`src/rtl/defaults_stream_gen.sv`:
```
// Purpose : latches four signed arguments and a count (each from its port or a
//           compile-time default), then streams n tuples (a+i*b, c+i*d) and pulses _done.
// Latency : first tuple valid 1 cycle after the accepting _start; 1 tuple/cycle with _ready high.
// Backpressure: with _valid=1 and _ready=0, outputs hold stable until accepted.
//
// Ports:
//   _clock, _reset_n           rising-edge clock, synchronous active-low reset
//   _start, _use_default[4:0]  start request (IDLE only); mask bits 0-3 = a,b,c,d, bit 4 = n
//   a, b, c, d, n              signed arguments / tuple count, sampled on the accepting _start
//   _ready / _valid            stream handshake
//   _out0, _out1               tuple outputs
//   _done                      one-cycle pulse after the final tuple is accepted
//   _last                      high on the final tuple (only with DEFAULTS_STREAM_GEN_LAST_EN)
// Optional feature macro: DEFAULTS_STREAM_GEN_LAST_EN
module defaults_stream_gen #(
  parameter int                      WIDTH     = 32,
  parameter logic signed [WIDTH-1:0] DEFAULT_A = WIDTH'(1),
  parameter logic signed [WIDTH-1:0] DEFAULT_B = WIDTH'(2),
  parameter logic signed [WIDTH-1:0] DEFAULT_C = WIDTH'(3),
  parameter logic signed [WIDTH-1:0] DEFAULT_D = WIDTH'(4),
  parameter logic signed [WIDTH-1:0] DEFAULT_N = WIDTH'(8)
) (
  input  logic                    _clock,
  input  logic                    _reset_n,
  input  logic                    _start,
  input  logic [4:0]              _use_default,
  input  logic signed [WIDTH-1:0] a,
  input  logic signed [WIDTH-1:0] b,
  input  logic signed [WIDTH-1:0] c,
  input  logic signed [WIDTH-1:0] d,
  input  logic signed [WIDTH-1:0] n,
  input  logic                    _ready,
  output logic                    _valid,
  output logic signed [WIDTH-1:0] _out0,
  output logic signed [WIDTH-1:0] _out1,
  output logic                    _done
`ifdef DEFAULTS_STREAM_GEN_LAST_EN
  ,
  output logic                    _last
`endif
);

  localparam logic [WIDTH-1:0] ONE = WIDTH'(1);

  typedef enum logic [1:0] {IDLE, RUN, DONE} state_t;

  state_t                  state;
  logic signed [WIDTH-1:0] b_q;
  logic signed [WIDTH-1:0] d_q;
  logic [WIDTH-1:0]        idx;
  logic [WIDTH-1:0]        last_idx;   // n-1, compared against idx each handshake

  logic signed [WIDTH-1:0] eff_a;
  logic signed [WIDTH-1:0] eff_b;
  logic signed [WIDTH-1:0] eff_c;
  logic signed [WIDTH-1:0] eff_d;
  logic signed [WIDTH-1:0] eff_n;
  logic                    eff_n_empty;

  always_comb begin
    eff_a       = _use_default[0] ? DEFAULT_A : a;
    eff_b       = _use_default[1] ? DEFAULT_B : b;
    eff_c       = _use_default[2] ? DEFAULT_C : c;
    eff_d       = _use_default[3] ? DEFAULT_D : d;
    eff_n       = _use_default[4] ? DEFAULT_N : n;
    // n <= 0 as a signed value: negative sign bit or exactly zero
    eff_n_empty = eff_n[WIDTH-1] || (eff_n == '0);
  end

  always_ff @(posedge _clock) begin
    if (!_reset_n) begin
      state    <= IDLE;
      _valid   <= 1'b0;
      _done    <= 1'b0;
      _out0    <= '0;
      _out1    <= '0;
      idx      <= '0;
      last_idx <= '0;
      b_q      <= '0;
      d_q      <= '0;
`ifdef DEFAULTS_STREAM_GEN_LAST_EN
      _last    <= 1'b0;
`endif
    end else begin
      _done <= 1'b0;
      case (state)
        IDLE: begin
          if (_start) begin
            b_q      <= eff_b;
            d_q      <= eff_d;
            last_idx <= eff_n - ONE;
            idx      <= '0;
            if (eff_n_empty) begin
              // Nothing to emit: go straight to the done pulse.
              state <= DONE;
              _done <= 1'b1;
            end else begin
              state  <= RUN;
              _valid <= 1'b1;
              _out0  <= eff_a;
              _out1  <= eff_c;
`ifdef DEFAULTS_STREAM_GEN_LAST_EN
              _last  <= (eff_n == ONE);
`endif
            end
          end
        end
        RUN: begin
          // _valid is always 1 here, so _ready alone marks a handshake.
          if (_ready) begin
            if (idx == last_idx) begin
              state  <= DONE;
              _valid <= 1'b0;
              _done  <= 1'b1;
`ifdef DEFAULTS_STREAM_GEN_LAST_EN
              _last  <= 1'b0;
`endif
            end else begin
              idx   <= idx + ONE;
              _out0 <= _out0 + b_q;
              _out1 <= _out1 + d_q;
`ifdef DEFAULTS_STREAM_GEN_LAST_EN
              _last <= ((idx + ONE) == last_idx);
`endif
            end
          end
        end
        DONE: begin
          state <= IDLE;
        end
        default: begin
          state <= IDLE;
        end
      endcase
    end
  end

endmodule

```
`config.mk`:
```
export PLATFORM = asap7
export DESIGN_NAME = defaults_stream_gen
export DESIGN_NICKNAME = d
export VERILOG_FILES = /design/src/rtl/defaults_stream_gen.sv
export SDC_FILE = /design/constraint.sdc
export NUM_CORES = 1
export LEC_CHECK = 0
export BUFFER_PORTS_ARGS = -buffer_cell BUFx2_ASAP7_75t_R
export CAP_MARGIN = 20
export CORE_ASPECT_RATIO = 0.7
export CORE_MARGIN = 0.5
export CORE_UTILIZATION = 30
export CORNER = WC
export CTS_CLUSTER_DIAMETER = 15
export DETAILED_ROUTE_END_ITERATION = 6
export PLACE_DENSITY = 0.61
export SYNTH_ARGS = -nofsm -noshare
export SYNTH_HDL_FRONTEND = slang
export SYNTH_SLANG_ARGS = --single-unit
```
`constraint.sdc`:
```
# times in ps, capacitances in fF
create_clock -name _clock -period 610 [get_ports _clock]
set_input_delay 61 -clock _clock [delete_from_list [all_inputs] [get_ports _clock]]
set_output_delay 61 -clock _clock [all_outputs]
set_load 2 [all_outputs]
```
==> results of run 1 <==
==> sequential cells by signal, indices dropped and copies added (netlist names) <==
name and flops:
_out1 32, _valid 1, d_q 32, _out0 32
b_q 32, last_idx 32, state 2, _done 1
idx 32
==> report_power, final <==
part	leakage (nW)	internal, mW	total (mW)	switching, mW
clock	161	0.177	0.326	0.149
combinational	2550	0.168	0.321	0.150
sequential	525	0.336	0.365	0.0284
total	3230	0.681	1.01	0.327
==> cells in the mapped netlist (8+ instances only) <==
master	count
OA21x2	52
XNOR2x2	95
AOI211x1	14
AO221x1	50
OAI21x1	35
OR3x1	51
NOR2x1	35
AND2x2	57
OR2x2	62
BUFx2	198
OA211x2	85
INVx1	186
AO21x1	59
AO32x1	65
DFFHQNx1	196
MAJx2	51
AND4x1	32
AND3x1	102
XOR2x2	78
AOI21x1	11
OR5x1	13
NAND2x1	151
OR4x1	20
BUFx3	8
==> worst max-delay path, stage by stage, from the launching register on <==
cell	delay, ps
DFFHQNx1	102
BUFx3	45
AND2x4	29
OR5x1	78
OA211x2	62
OA31x2	41
OA211x2	63
OA211x2	58
XNOR2x2	44
AO221x1	35
AND3x1	37
==> worst max-delay path by stage <==
stage                          start                     end  slack (ps)  cells after the start
2_1_floorplan  _out0[0]$_SDFFE_PN0P_  _out0[30]$_SDFFE_PN0P_         -33                     12
3_3_place_gp   _out1[0]$_SDFFE_PN0P_  _out1[25]$_SDFFE_PN0P_          -3                     11
4_1_cts          d_q[2]$_SDFFE_PN0P_  _out1[31]$_SDFFE_PN0P_         0.1                     10
3_5_place_dp   _out1[0]$_SDFFE_PN0P_  _out1[25]$_SDFFE_PN0P_          -5                     11
6_report         d_q[2]$_SDFFE_PN0P_  _out1[31]$_SDFFE_PN0P_          -7                     10
5_1_grt        _out1[2]$_SDFFE_PN0P_  _out1[31]$_SDFFE_PN0P_         -15                      9
==> cells by family (layout without fill, tap and decap cells) <==
kind of cell,Yosys count,after routing,synth area share [%]
XOR/XNOR,178,178,13.3
flip-flops,196,196,26.6
AO/OA/AOI/OAI,401,401,22.5
AND/OR/NAND/NOR,541,541,23.0
buffers and inverters,398,798,11.3
adder cells (fa/ha/maj),53,53,3.31
==> cell usage in the layout, fill, tap and decap left out, drive strengths merged, types with 22 or more instances in the layout <==
cell / netlist / layout
AND2: 58 / 58
AND3: 105 / 105
AND4: 34 / 34
AO21: 59 / 59
AO221: 51 / 51
AO32: 65 / 65
BUF: 212 / 599
DFFHQN: 196 / 196
INV: 186 / 192
MAJ: 51 / 51
NAND2: 151 / 151
NOR2: 35 / 35
OA21: 52 / 52
OA211: 85 / 85
OAI21: 35 / 35
OR2: 64 / 64
OR3: 51 / 51
OR4: 22 / 22
XNOR2: 100 / 100
XOR2: 78 / 78
==> area by class of cell <==
type	count	area, µm²
Tap cell	206	6.01
Clock inverter	13	3.03
Sequential cell	196	57.2
Inverter	186	8.19
Clock buffer	19	5.82
Timing Repair Buffer	580	43.5
Fill cell	3314	449
Multi-Input combinational cell	1173	133
==> repair_timing <==
action / 4_1_cts / 5_1_grt
hold endpoints to repair: 95 / 6
pin swaps: 8 / 24
setup buffers: 4 / 14
hold buffers: 156 / 6
gates cloned: 0 / 0
endpoints found under the setup margin: 9 / 19
gates resized for setup: 2 / 5
==> layer usage <==
layer / global-route usage (%) / routed length [µm]
M4: 2.87 / 637
M2: 22.7 / 2460
M6: 0 / 0
M7: 0 / 0
M3: 16.2 / 2550
M5: 1.98 / 149
==> results.py, run 1 <==
metrics = {
    "yosys": {
        "synth_seq_cells": 196,
        "synthDistinctLibCells": 47,
        "yosys.area.top_type_share_pct": 26.6,
        "synth-seq-area-share_pct": 26.6,
        "synth_fp_nets": 1938,
        "synth-main-ff-cell": "DFFHQNx1",
        "synth_top_cell_by_area": "DFFHQNx1",
        "netlist_instances": 1767,
        "ys_warn_count": 1,
        "synth.area.top_cells": "DFFHQNx1, XNOR2x2, BUFx2",
        "async_flop_share_pct": 0,
        "syn-mean-instance-area_um2": 0.121,
        "syn-cell-area_um2": 215,
    },
    "die": {
        "rows": 82,
        "die_x_um": 33.0,
        "die-height_um": 23.4,
        "io_pins": 235,
        "die_area_um2": 771,
        "coreArea_um2": 707,
        "start_util_pct": 30.4,
    },
    "setup_path": {
        "cp-end-kind": "flip-flop",
        "path_max_fanout": 5,
        "cp.required_ps": 710,
        "r2r_start": "d_q[2]$_SDFFE_PN0P_",
        "reg2reg_slack_ps": -7,
        "rr_endpoint": "_out1[31]$_SDFFE_PN0P_",
        "r2r_cells": 10,
        "critical_path_class": "flip-flop to flip-flop",
        "start_kind": "flip-flop",
        "crit_arrival_ps": 718,
    },
    "worst_hold_path": {
        "min_to": "_out1[1]$_SDFFE_PN0P_",
        "holdCritPathClass": "input pin to flip-flop",
        "hold_depth": 4,
        "hold_start": "c[1]",
    },
    "cells_and_area": {
        "final_util_pct": 36.4,
        "fin_nets": 2325,
        "drive_above_1_share_pct": 52.1,
        "stdcell_area_um2": 257,
        "areaGrowthSynthToFinish_pct": 19.8,
        "fin_cells": 2373,
        "n_antenna_cell": 0,
    },
    "global_routing": {
        "grt_pass1_vias": 16000,
        "track_usage_pct": 8.93,
        "grt_pass1_wl_um": 8620,
        "grt_max_degree": 107,
        "gr-total-overflow": 0,
    },
    "sta": {
        "setup_tns_ps": -11.9,
        "fmax_ghz": 1.62,
        "period_needed_ps": 617,
        "tightest_slew_ps": 301,
        "finalCritPeriodShare_pct": 101,
        "setup-violations-final": 4,
        "hold_slack_ps": 6.01,
        "hold_viol": 0,
        "skew_ps": 12.3,
        "final_max_slew_viol_count": 0,
        "maxSlewHeadroom_pct": 5.92,
        "setup_ws_ps": -7.27,
        "rsz0062_at_grt": "yes",
    },
    "status": {
        "status": "complete, but fails checks",
        "violations": "negative setup slack",
    },
    "placement": {
        "dpl.hpwl_um": 4400,
        "dp_worst_setup_slack_ps": -4.80,
        "dpl_cell_area_um2": 235,
        "port_buffers": 234,
        "dp_cells": 2161,
        "place_congestion": 0.566,
    },
    "detailed_routing": {
        "drt_drc_violations_left": 0,
        "drtIter0Drc": 372,
        "viasPerCell": 7.45,
        "wirelength_um": 5810,
        "vias": 17700,
        "antenna_left": 0,
        "first_pass_iters": 4,
        "wire_per_inst_um": 2.45,
    },
    "clocking": {
        "cts_made_buffers": 17,
        "cts_tree": "built",
        "clock-sinks": 196,
        "cts.reportedPaths.clkPinSlew_ps": 24,
        "h-tree-depth": 4,
        "cts-root-buf": "BUFx8",
        "clock_latency_ps": 126,
        "cts_buffer_depth": 2,
    },
    "power_and_ir_drop": {
        "finalPower_mw": 1.01,
        "power.density_mw_per_mm2": 3940,
        "vdd_ir_drop_max_uv": 2270,
        "cellLeakagePower_nw": 3230,
    },
    "run": {
        "drv_cap": 0,
    },
}
(Power assumes the default switching activity.)
==> run 2, diff against run 1 <==
--- a/config.mk
+++ b/config.mk
@@ -5,6 +5,7 @@
 export SDC_FILE = /design/constraint.sdc
 export NUM_CORES = 1
 export LEC_CHECK = 0
+export ABC_AREA = 1
 export BUFFER_PORTS_ARGS = -buffer_cell BUFx2_ASAP7_75t_R
 export CAP_MARGIN = 20
 export CORE_ASPECT_RATIO = 0.7
@@ -13,7 +14,7 @@
 export CORNER = WC
 export CTS_CLUSTER_DIAMETER = 15
 export DETAILED_ROUTE_END_ITERATION = 6
-export PLACE_DENSITY = 0.61
+export PLACE_DENSITY = 0.58
 export SYNTH_ARGS = -nofsm -noshare
 export SYNTH_HDL_FRONTEND = slang
 export SYNTH_SLANG_ARGS = --single-unit
==> constraint.sdc (replaced) <==
# times in ps, capacitances in fF
create_clock -name _clock -period 789 [get_ports _clock]
set_input_delay 78.9 -clock _clock [delete_from_list [all_inputs] [get_ports _clock]]
set_output_delay 78.9 -clock _clock [all_outputs]
set_load 2 [all_outputs]
==> run 2 against run 1 <==
Largest power group unchanged. The flow now finishes without violations. First-iteration DRC count increased by 0.27%. Clock skew increased by 1.5 ps. Highest routed layer unchanged. Worst hold slack improved by 5.2 ps. Area after synthesis increased by 30%. Critical path type unchanged. Utilization decreased by 3.0 points. Total power decreased by 20%. Global-route usage decreased by 0.18 points. Synthesized cell count increased by 39%. Sequential cell count unchanged. Combinational power decreased by 16%. Die area increased by 29%.
==> results.py, run 2 <==
metrics = {
    "yosys": {
        "syn-mean-instance-area_um2": 0.113,
        "yosys.area.top_type_share_pct": 20.5,
        "ys_warn_count": 1,
        "synth_seq_cells": 196,
        "synth_fp_nets": 2628,
        "netlist_instances": 2457,
        "synthDistinctLibCells": 36,
        "synth_top_cell_by_area": "DFFHQNx1",
        "syn-cell-area_um2": 278,
        "async_flop_share_pct": 0,
        "ys_top_cells_by_count": "NAND2x1, INVx1, NOR2x1",
        "synth.area.top_cells": "DFFHQNx1, NAND2x1, OAI21x1",
        "synth-main-ff-cell": "DFFHQNx1",
        "yosysMostFrequentCell": "NAND2x1",
        "synth-seq-area-share_pct": 20.5,
    },
    "die": {
        "io_pins": 235,
        "rows": 94,
        "die-height_um": 26.5,
        "start_util_pct": 30.2,
        "coreArea_um2": 922,
        "die_x_um": 37.4,
        "die_area_um2": 991,
    },
    "power_and_ir_drop": {
        "power.density_mw_per_mm2": 2630,
        "finalPower_mw": 0.811,
        "p_comb_share_pct": 33.3,
        "vdd_ir_drop_max_uv": 1640,
        "internal_power_mw": 0.512,
        "p_sw_mw": 0.295,
        "pwr-share-clk_pct": 30.9,
        "p_sw_share_pct": 36.4,
        "cellLeakagePower_nw": 3600,
        "p_seq_share_pct": 35.9,
    },
    "setup_path": {
        "rr_endpoint": "_out0[20]$_SDFFE_PN0P_",
        "start_kind": "flip-flop",
        "r2r_start": "state[1]$_SDFFE_PN0P_",
        "crit_arrival_ps": 722,
        "critical_path_class": "flip-flop to flip-flop",
        "cp.required_ps": 882,
        "cp-end-kind": "flip-flop",
        "r2r_cells": 8,
        "reg2reg_slack_ps": 161,
        "path_max_fanout": 54,
    },
    "cells_and_area": {
        "nFillCells": 4509,
        "areaGrowthSynthToFinish_pct": 10.6,
        "fin_nets": 2849,
        "final_util_pct": 33.4,
        "mostFrequentLayoutCell": "NAND2x1",
        "final_cell_mix": "NAND2x1, INVx1, BUFx2",
        "stdcell_area_um2": 308,
        "fin_cells": 2927,
        "drive_above_1_share_pct": 25.9,
        "n_antenna_cell": 0,
    },
    "detailed_routing": {
        "wirelength_um": 7190,
        "vias": 21200,
        "antenna_left": 0,
        "wire_per_inst_um": 2.46,
        "drt_drc_violations_left": 0,
        "viasPerCell": 7.23,
        "wl_m3_um": 3060,
        "first_pass_iters": 4,
        "dr_wl_m4_um": 530,
        "drtIter0Drc": 373,
        "m2Wirelength_um": 3460,
    },
    "global_routing": {
        "gr-total-overflow": 0,
        "grt_pass1_wl_um": 10600,
        "grt_max_degree": 67,
        "track_usage_pct": 8.76,
        "grt_pass1_vias": 18500,
    },
    "placement": {
        "place_congestion": 0.569,
        "dp_cells": 2813,
        "port_buffers": 234,
        "dpl_cell_area_um2": 293,
        "dp_worst_setup_slack_ps": 96.1,
        "dpl.hpwl_um": 5760,
    },
    "clocking": {
        "clock_latency_ps": 127,
        "cts_made_buffers": 17,
        "cts_tree": "built",
        "cts.reportedPaths.clkPinSlew_ps": 23,
        "cts_buffer_depth": 2,
        "h-tree-depth": 4,
        "cts_setup_buffers": 0,
        "clock-sinks": 196,
        "cts-root-buf": "BUFx8",
    },
    "worst_hold_path": {
        "hold_start": "b[20]",
        "hold_depth": 3,
        "min_to": "b_q[20]$_SDFFE_PN0P_",
        "holdCritPathClass": "input pin to flip-flop",
    },
    "sta": {
        "hold_viol": 0,
        "fmax_ghz": 1.59,
        "setup_ws_ps": 161,
        "rsz0062_at_grt": "no",
        "final_max_slew_viol_count": 0,
        "maxSlewHeadroom_pct": 14.9,
        "period_needed_ps": 628,
        "setup-violations-final": 0,
        "skew_ps": 13.8,
        "setup_tns_ps": 0,
        "hold_slack_ps": 11.2,
        "finalCritPeriodShare_pct": 79.6,
        "tightest_slew_ps": 272,
    },
    "run": {
        "drv_cap": 0,
    },
    "status": {
        "status": "complete, no violations",
    },
}
==> run 2: cell count changes after synthesis, moves of 49 or more <==
cell     before  now
AO21x1       59  108
MAJx2        51    2
NOR2x1       35  282
AO221x1      50    0
AOI21x1      11  230
BUFx2       198  117
INVx1       186  338
AO32x1       65    7
OAI21x1      35  261
AND3x1      102   31
OR2x2        62    5
NAND2x1     151  368
OA211x2      85   12
==> run 2: how the worst max path moves through the flow <==
stage | cells past startpoint | end | from | slack [ps]
3_3_place_gp | 12 | _out0[24]$_SDFFE_PN0P_ | _use_default[4] | 108
3_5_place_dp | 12 | _out0[24]$_SDFFE_PN0P_ | _use_default[4] | 96
5_1_grt | 8 | _out0[22]$_SDFFE_PN0P_ | state[1]$_SDFFE_PN0P_ | 138
4_1_cts | 8 | _out0[20]$_SDFFE_PN0P_ | state[1]$_SDFFE_PN0P_ | 169
2_1_floorplan | 13 | _out0[30]$_SDFFE_PN0P_ | idx[9]$_SDFFE_PN0P_ | 284
6_report | 8 | _out0[20]$_SDFFE_PN0P_ | state[1]$_SDFFE_PN0P_ | 161
==> run 2: cells by family after synthesis <==
family                   synth area share, %
AO/OA/AOI/OAI                           28.4
XOR/XNOR                                12.0
adder cells (fa/ha/maj)                0.241
buffers and inverters                   9.42
flip-flops                              20.5
AND/OR/NAND/NOR                         29.5
==> run 2: cell type report <==
class / instances / area, µm² / share of cell area (%)
Inverter: 340 / 15.0 / 4.88
Sequential cell: 196 / 57.2 / 18.6
Multi-Input combinational cell: 1784 / 195 / 63.3
Clock buffer: 20 / 5.93 / 1.93
Timing Repair Buffer: 339 / 25.2 / 8.20
Tap cell: 236 / 6.88 / 2.23
Clock inverter: 12 / 2.62 / 0.852
==> run 2: power groups by stage <==
stage               registers, mW  clock network (mW)  logic, mW
floorplan                   0.286                   0      0.232
global placement            0.298                   0      0.264
detailed placement          0.298                   0      0.264
CTS                         0.291               0.255      0.270
global route                0.292               0.263      0.283
finish                      0.291               0.250      0.270
==> run 2: worst max-delay path: stages, from the launching register on <==
cell	delay, ps
DFFHQNx1	123
INVx1	32
NOR2x1	70
BUFx5	102
AOI21x1	48
BUFx5	90
OAI21x1	48
NAND2x1	24
AOI21x1	23
==> run 2: routing by layer <==
metal	up-vias	global-route usage, %	part of all wire, %
M1	8344	-	-
M2	11700	24.1	48
M3	939	15.2	42
M4	180	1.97	7.4
M5	0	1.72	1.9
M6	0	0	0
M7	-	0	0
==> run 2: repair_timing <==
item | 4_1_cts | 5_1_grt
hold buffers | 68 | 14
hold endpoints to repair | 68 | 14
resized for setup | 0 | 0
==> run 3, diff against run 2 <==
==> constraint.sdc (replaced) <==
# times in ps, capacitances in fF
create_clock -name _clock -period 590 [get_ports _clock]
set_input_delay 59 -clock _clock [delete_from_list [all_inputs] [get_ports _clock]]
set_output_delay 59 -clock _clock [all_outputs]
set_load 2 [all_outputs]
==> run 3 against run 2 <==
Combinational power grew 39%. Critical endpoint is now _out1[18]$_SDFFE_PN0P_. Clock power is 40% higher. Wire length grew 2.4%. Largest cell class unchanged. Final cell count rose by 5.3%.
==> results.py, run 3 (same netlist as run 2, synthesis figures left out) <==
metrics = {
    "power_and_ir_drop": {
        "cellLeakagePower_nw": 3810,
        "vdd_ir_drop_max_uv": 2200,
        "power.density_mw_per_mm2": 3480,
    },
    "sta": {
        "setup_tns_ps": 0,
        "hold_viol": 0,
        "period_needed_ps": 545,
        "finalCritPeriodShare_pct": 92.4,
        "hold_slack_ps": 6.05,
        "maxSlewHeadroom_pct": 17.7,
        "final_max_slew_viol_count": 0,
        "setup-violations-final": 0,
        "rsz0062_at_grt": "no",
        "tightest_slew_ps": 263,
        "fmax_ghz": 1.83,
        "skew_ps": 17.8,
    },
    "setup_path": {
        "crit_top_cell": "OAI21x1",
        "path_cells": "NOR2x1 -> FAx1 -> INVx1 -> NAND2x1 -> NOR2x1 -> OAI21x1 -> OAI21x1 -> AND2x2 -> OAI21x1 -> AOI21x1 -> AOI21x1",
        "cp-end-kind": "flip-flop",
        "cp.required_ps": 687,
        "cp_top_family": "compound AO/OA/AOI/OAI gates",
        "start_kind": "flip-flop",
        "critical_path_class": "flip-flop to flip-flop",
        "crit_arrival_ps": 642,
        "critPathSlowestCell": "DFFHQNx1",
        "cpPeakStageDelay_ps": 96,
        "crit_buf_inv": 1,
        "path_max_fanout": 6,
    },
    "cells_and_area": {
        "areaGrowthSynthToFinish_pct": 15.1,
        "multi_input_area_um2": 195,
        "fin_nets": 3004,
        "ff_latch_area_um2": 57.2,
        "drive_above_1_share_pct": 29.9,
        "nFillCells": 4584,
        "n_antenna_cell": 0,
        "mostFrequentLayoutCell": "BUFx2",
        "final_cell_mix": "BUFx2, NAND2x1, INVx1",
    },
    "detailed_routing": {
        "antenna_left": 0,
        "viasPerCell": 7.11,
        "wirelength_um": 7360,
        "drt_drc_violations_left": 0,
        "wire_per_inst_um": 2.39,
        "vias": 21900,
        "first_pass_iters": 4,
        "drtIter0Drc": 390,
    },
    "clocking": {
        "cts.reportedPaths.clkPinSlew_ps": 23,
        "cts_hold_buffers": 176,
        "clock-sinks": 196,
        "cts_resized": 0,
        "cts_buffer_depth": 2,
        "cts-root-buf": "BUFx8",
        "clock_latency_ps": 130,
        "cts_made_buffers": 17,
        "h-tree-depth": 4,
        "cts_tree": "built",
        "cts_setup_buffers": 0,
    },
    "die": {
        "coreArea_um2": 922,
        "rows": 94,
        "io_pins": 235,
        "die_x_um": 37.4,
        "die_area_um2": 991,
        "start_util_pct": 30.2,
        "die-height_um": 26.5,
    },
    "placement": {
        "place_congestion": 0.580,
        "dpl.hpwl_um": 5980,
        "port_buffers": 234,
    },
    "global_routing": {
        "gr-total-overflow": 0,
        "grt_pass1_wl_um": 10900,
        "track_usage_pct": 8.99,
        "grt_pass1_vias": 19600,
        "grt_max_degree": 67,
    },
    "run": {
        "drv_cap": 0,
    },
    "worst_hold_path": {
        "holdCritPathClass": "input pin to flip-flop",
    },
    "status": {
        "status": "complete, no violations",
    },
}
-- run 3: cell type report --
cell class              instances  share of cell area (%)
clock buffers                  23                    2.10
clock inverters                 9                   0.705
inverters                     340                    4.69
multi-input cells            1784                    60.9
flip-flops and latches        196                    17.8
well taps                     236                    2.15
repair buffers                494                    11.6
-- run 3: metal layers --
metal,global-route usage [%],vias to the layer above,wire [µm]
M7,0,-,0
M3,15.6,1047,3130
M5,1.48,2,124
M2,24.3,12000,3510
M4,2.68,172,594
M6,0,0,3
M1,-,8655,-
-- run 3: worst min-delay path, delay by kind of cell --
family                 cells  cell delay (ps)
AO/OA/AOI/OAI              1               19
buffers and inverters      1               24
AND/OR/NAND/NOR            3               53
-- run 3: path summary, 6_finish.rpt --
kind,start,end,slack (ps),cells after the start
setup / recovery,d_q[0]$_SDFFE_PN0P_,_out1[18]$_SDFFE_PN0P_,45,11
hold / removal,a[15],_out0[15]$_SDFFE_PN0P_,6,5
setup reg to reg,d_q[0]$_SDFFE_PN0P_,_out1[18]$_SDFFE_PN0P_,45,11
hold reg to reg,last_idx[31]$_SDFFE_PN0P_,last_idx[31]$_SDFFE_PN0P_,95,1
-- run 3: stage by stage --
stage | instances | total power, mW | instance area (µm²) | setup slack, ps | utilization [%]
after floorplan | 2457 | 0.691 | 278 | 84.9 | -
after global placement | 2870 | 0.758 | 298 | 34.2 | 32.3
after detailed placement | 2870 | 0.759 | 298 | 28.7 | 32.3
after CTS | 3078 | 1.12 | 320 | 40.1 | 34.7
after global routing | 3082 | 1.15 | 320 | 12.5 | 34.7
final | 3082 | 1.12 | 320 | 44.9 | 34.7
-- run 3: power by group --
| group | internal, mW | switching, mW | total, mW |
|---|---|---|---|
| Sequential | 0.346 | 0.0419 | 0.388 |
| Clock | 0.203 | 0.149 | 0.351 |
| Combinational | 0.166 | 0.207 | 0.376 |
| Total | 0.715 | 0.397 | 1.12 |
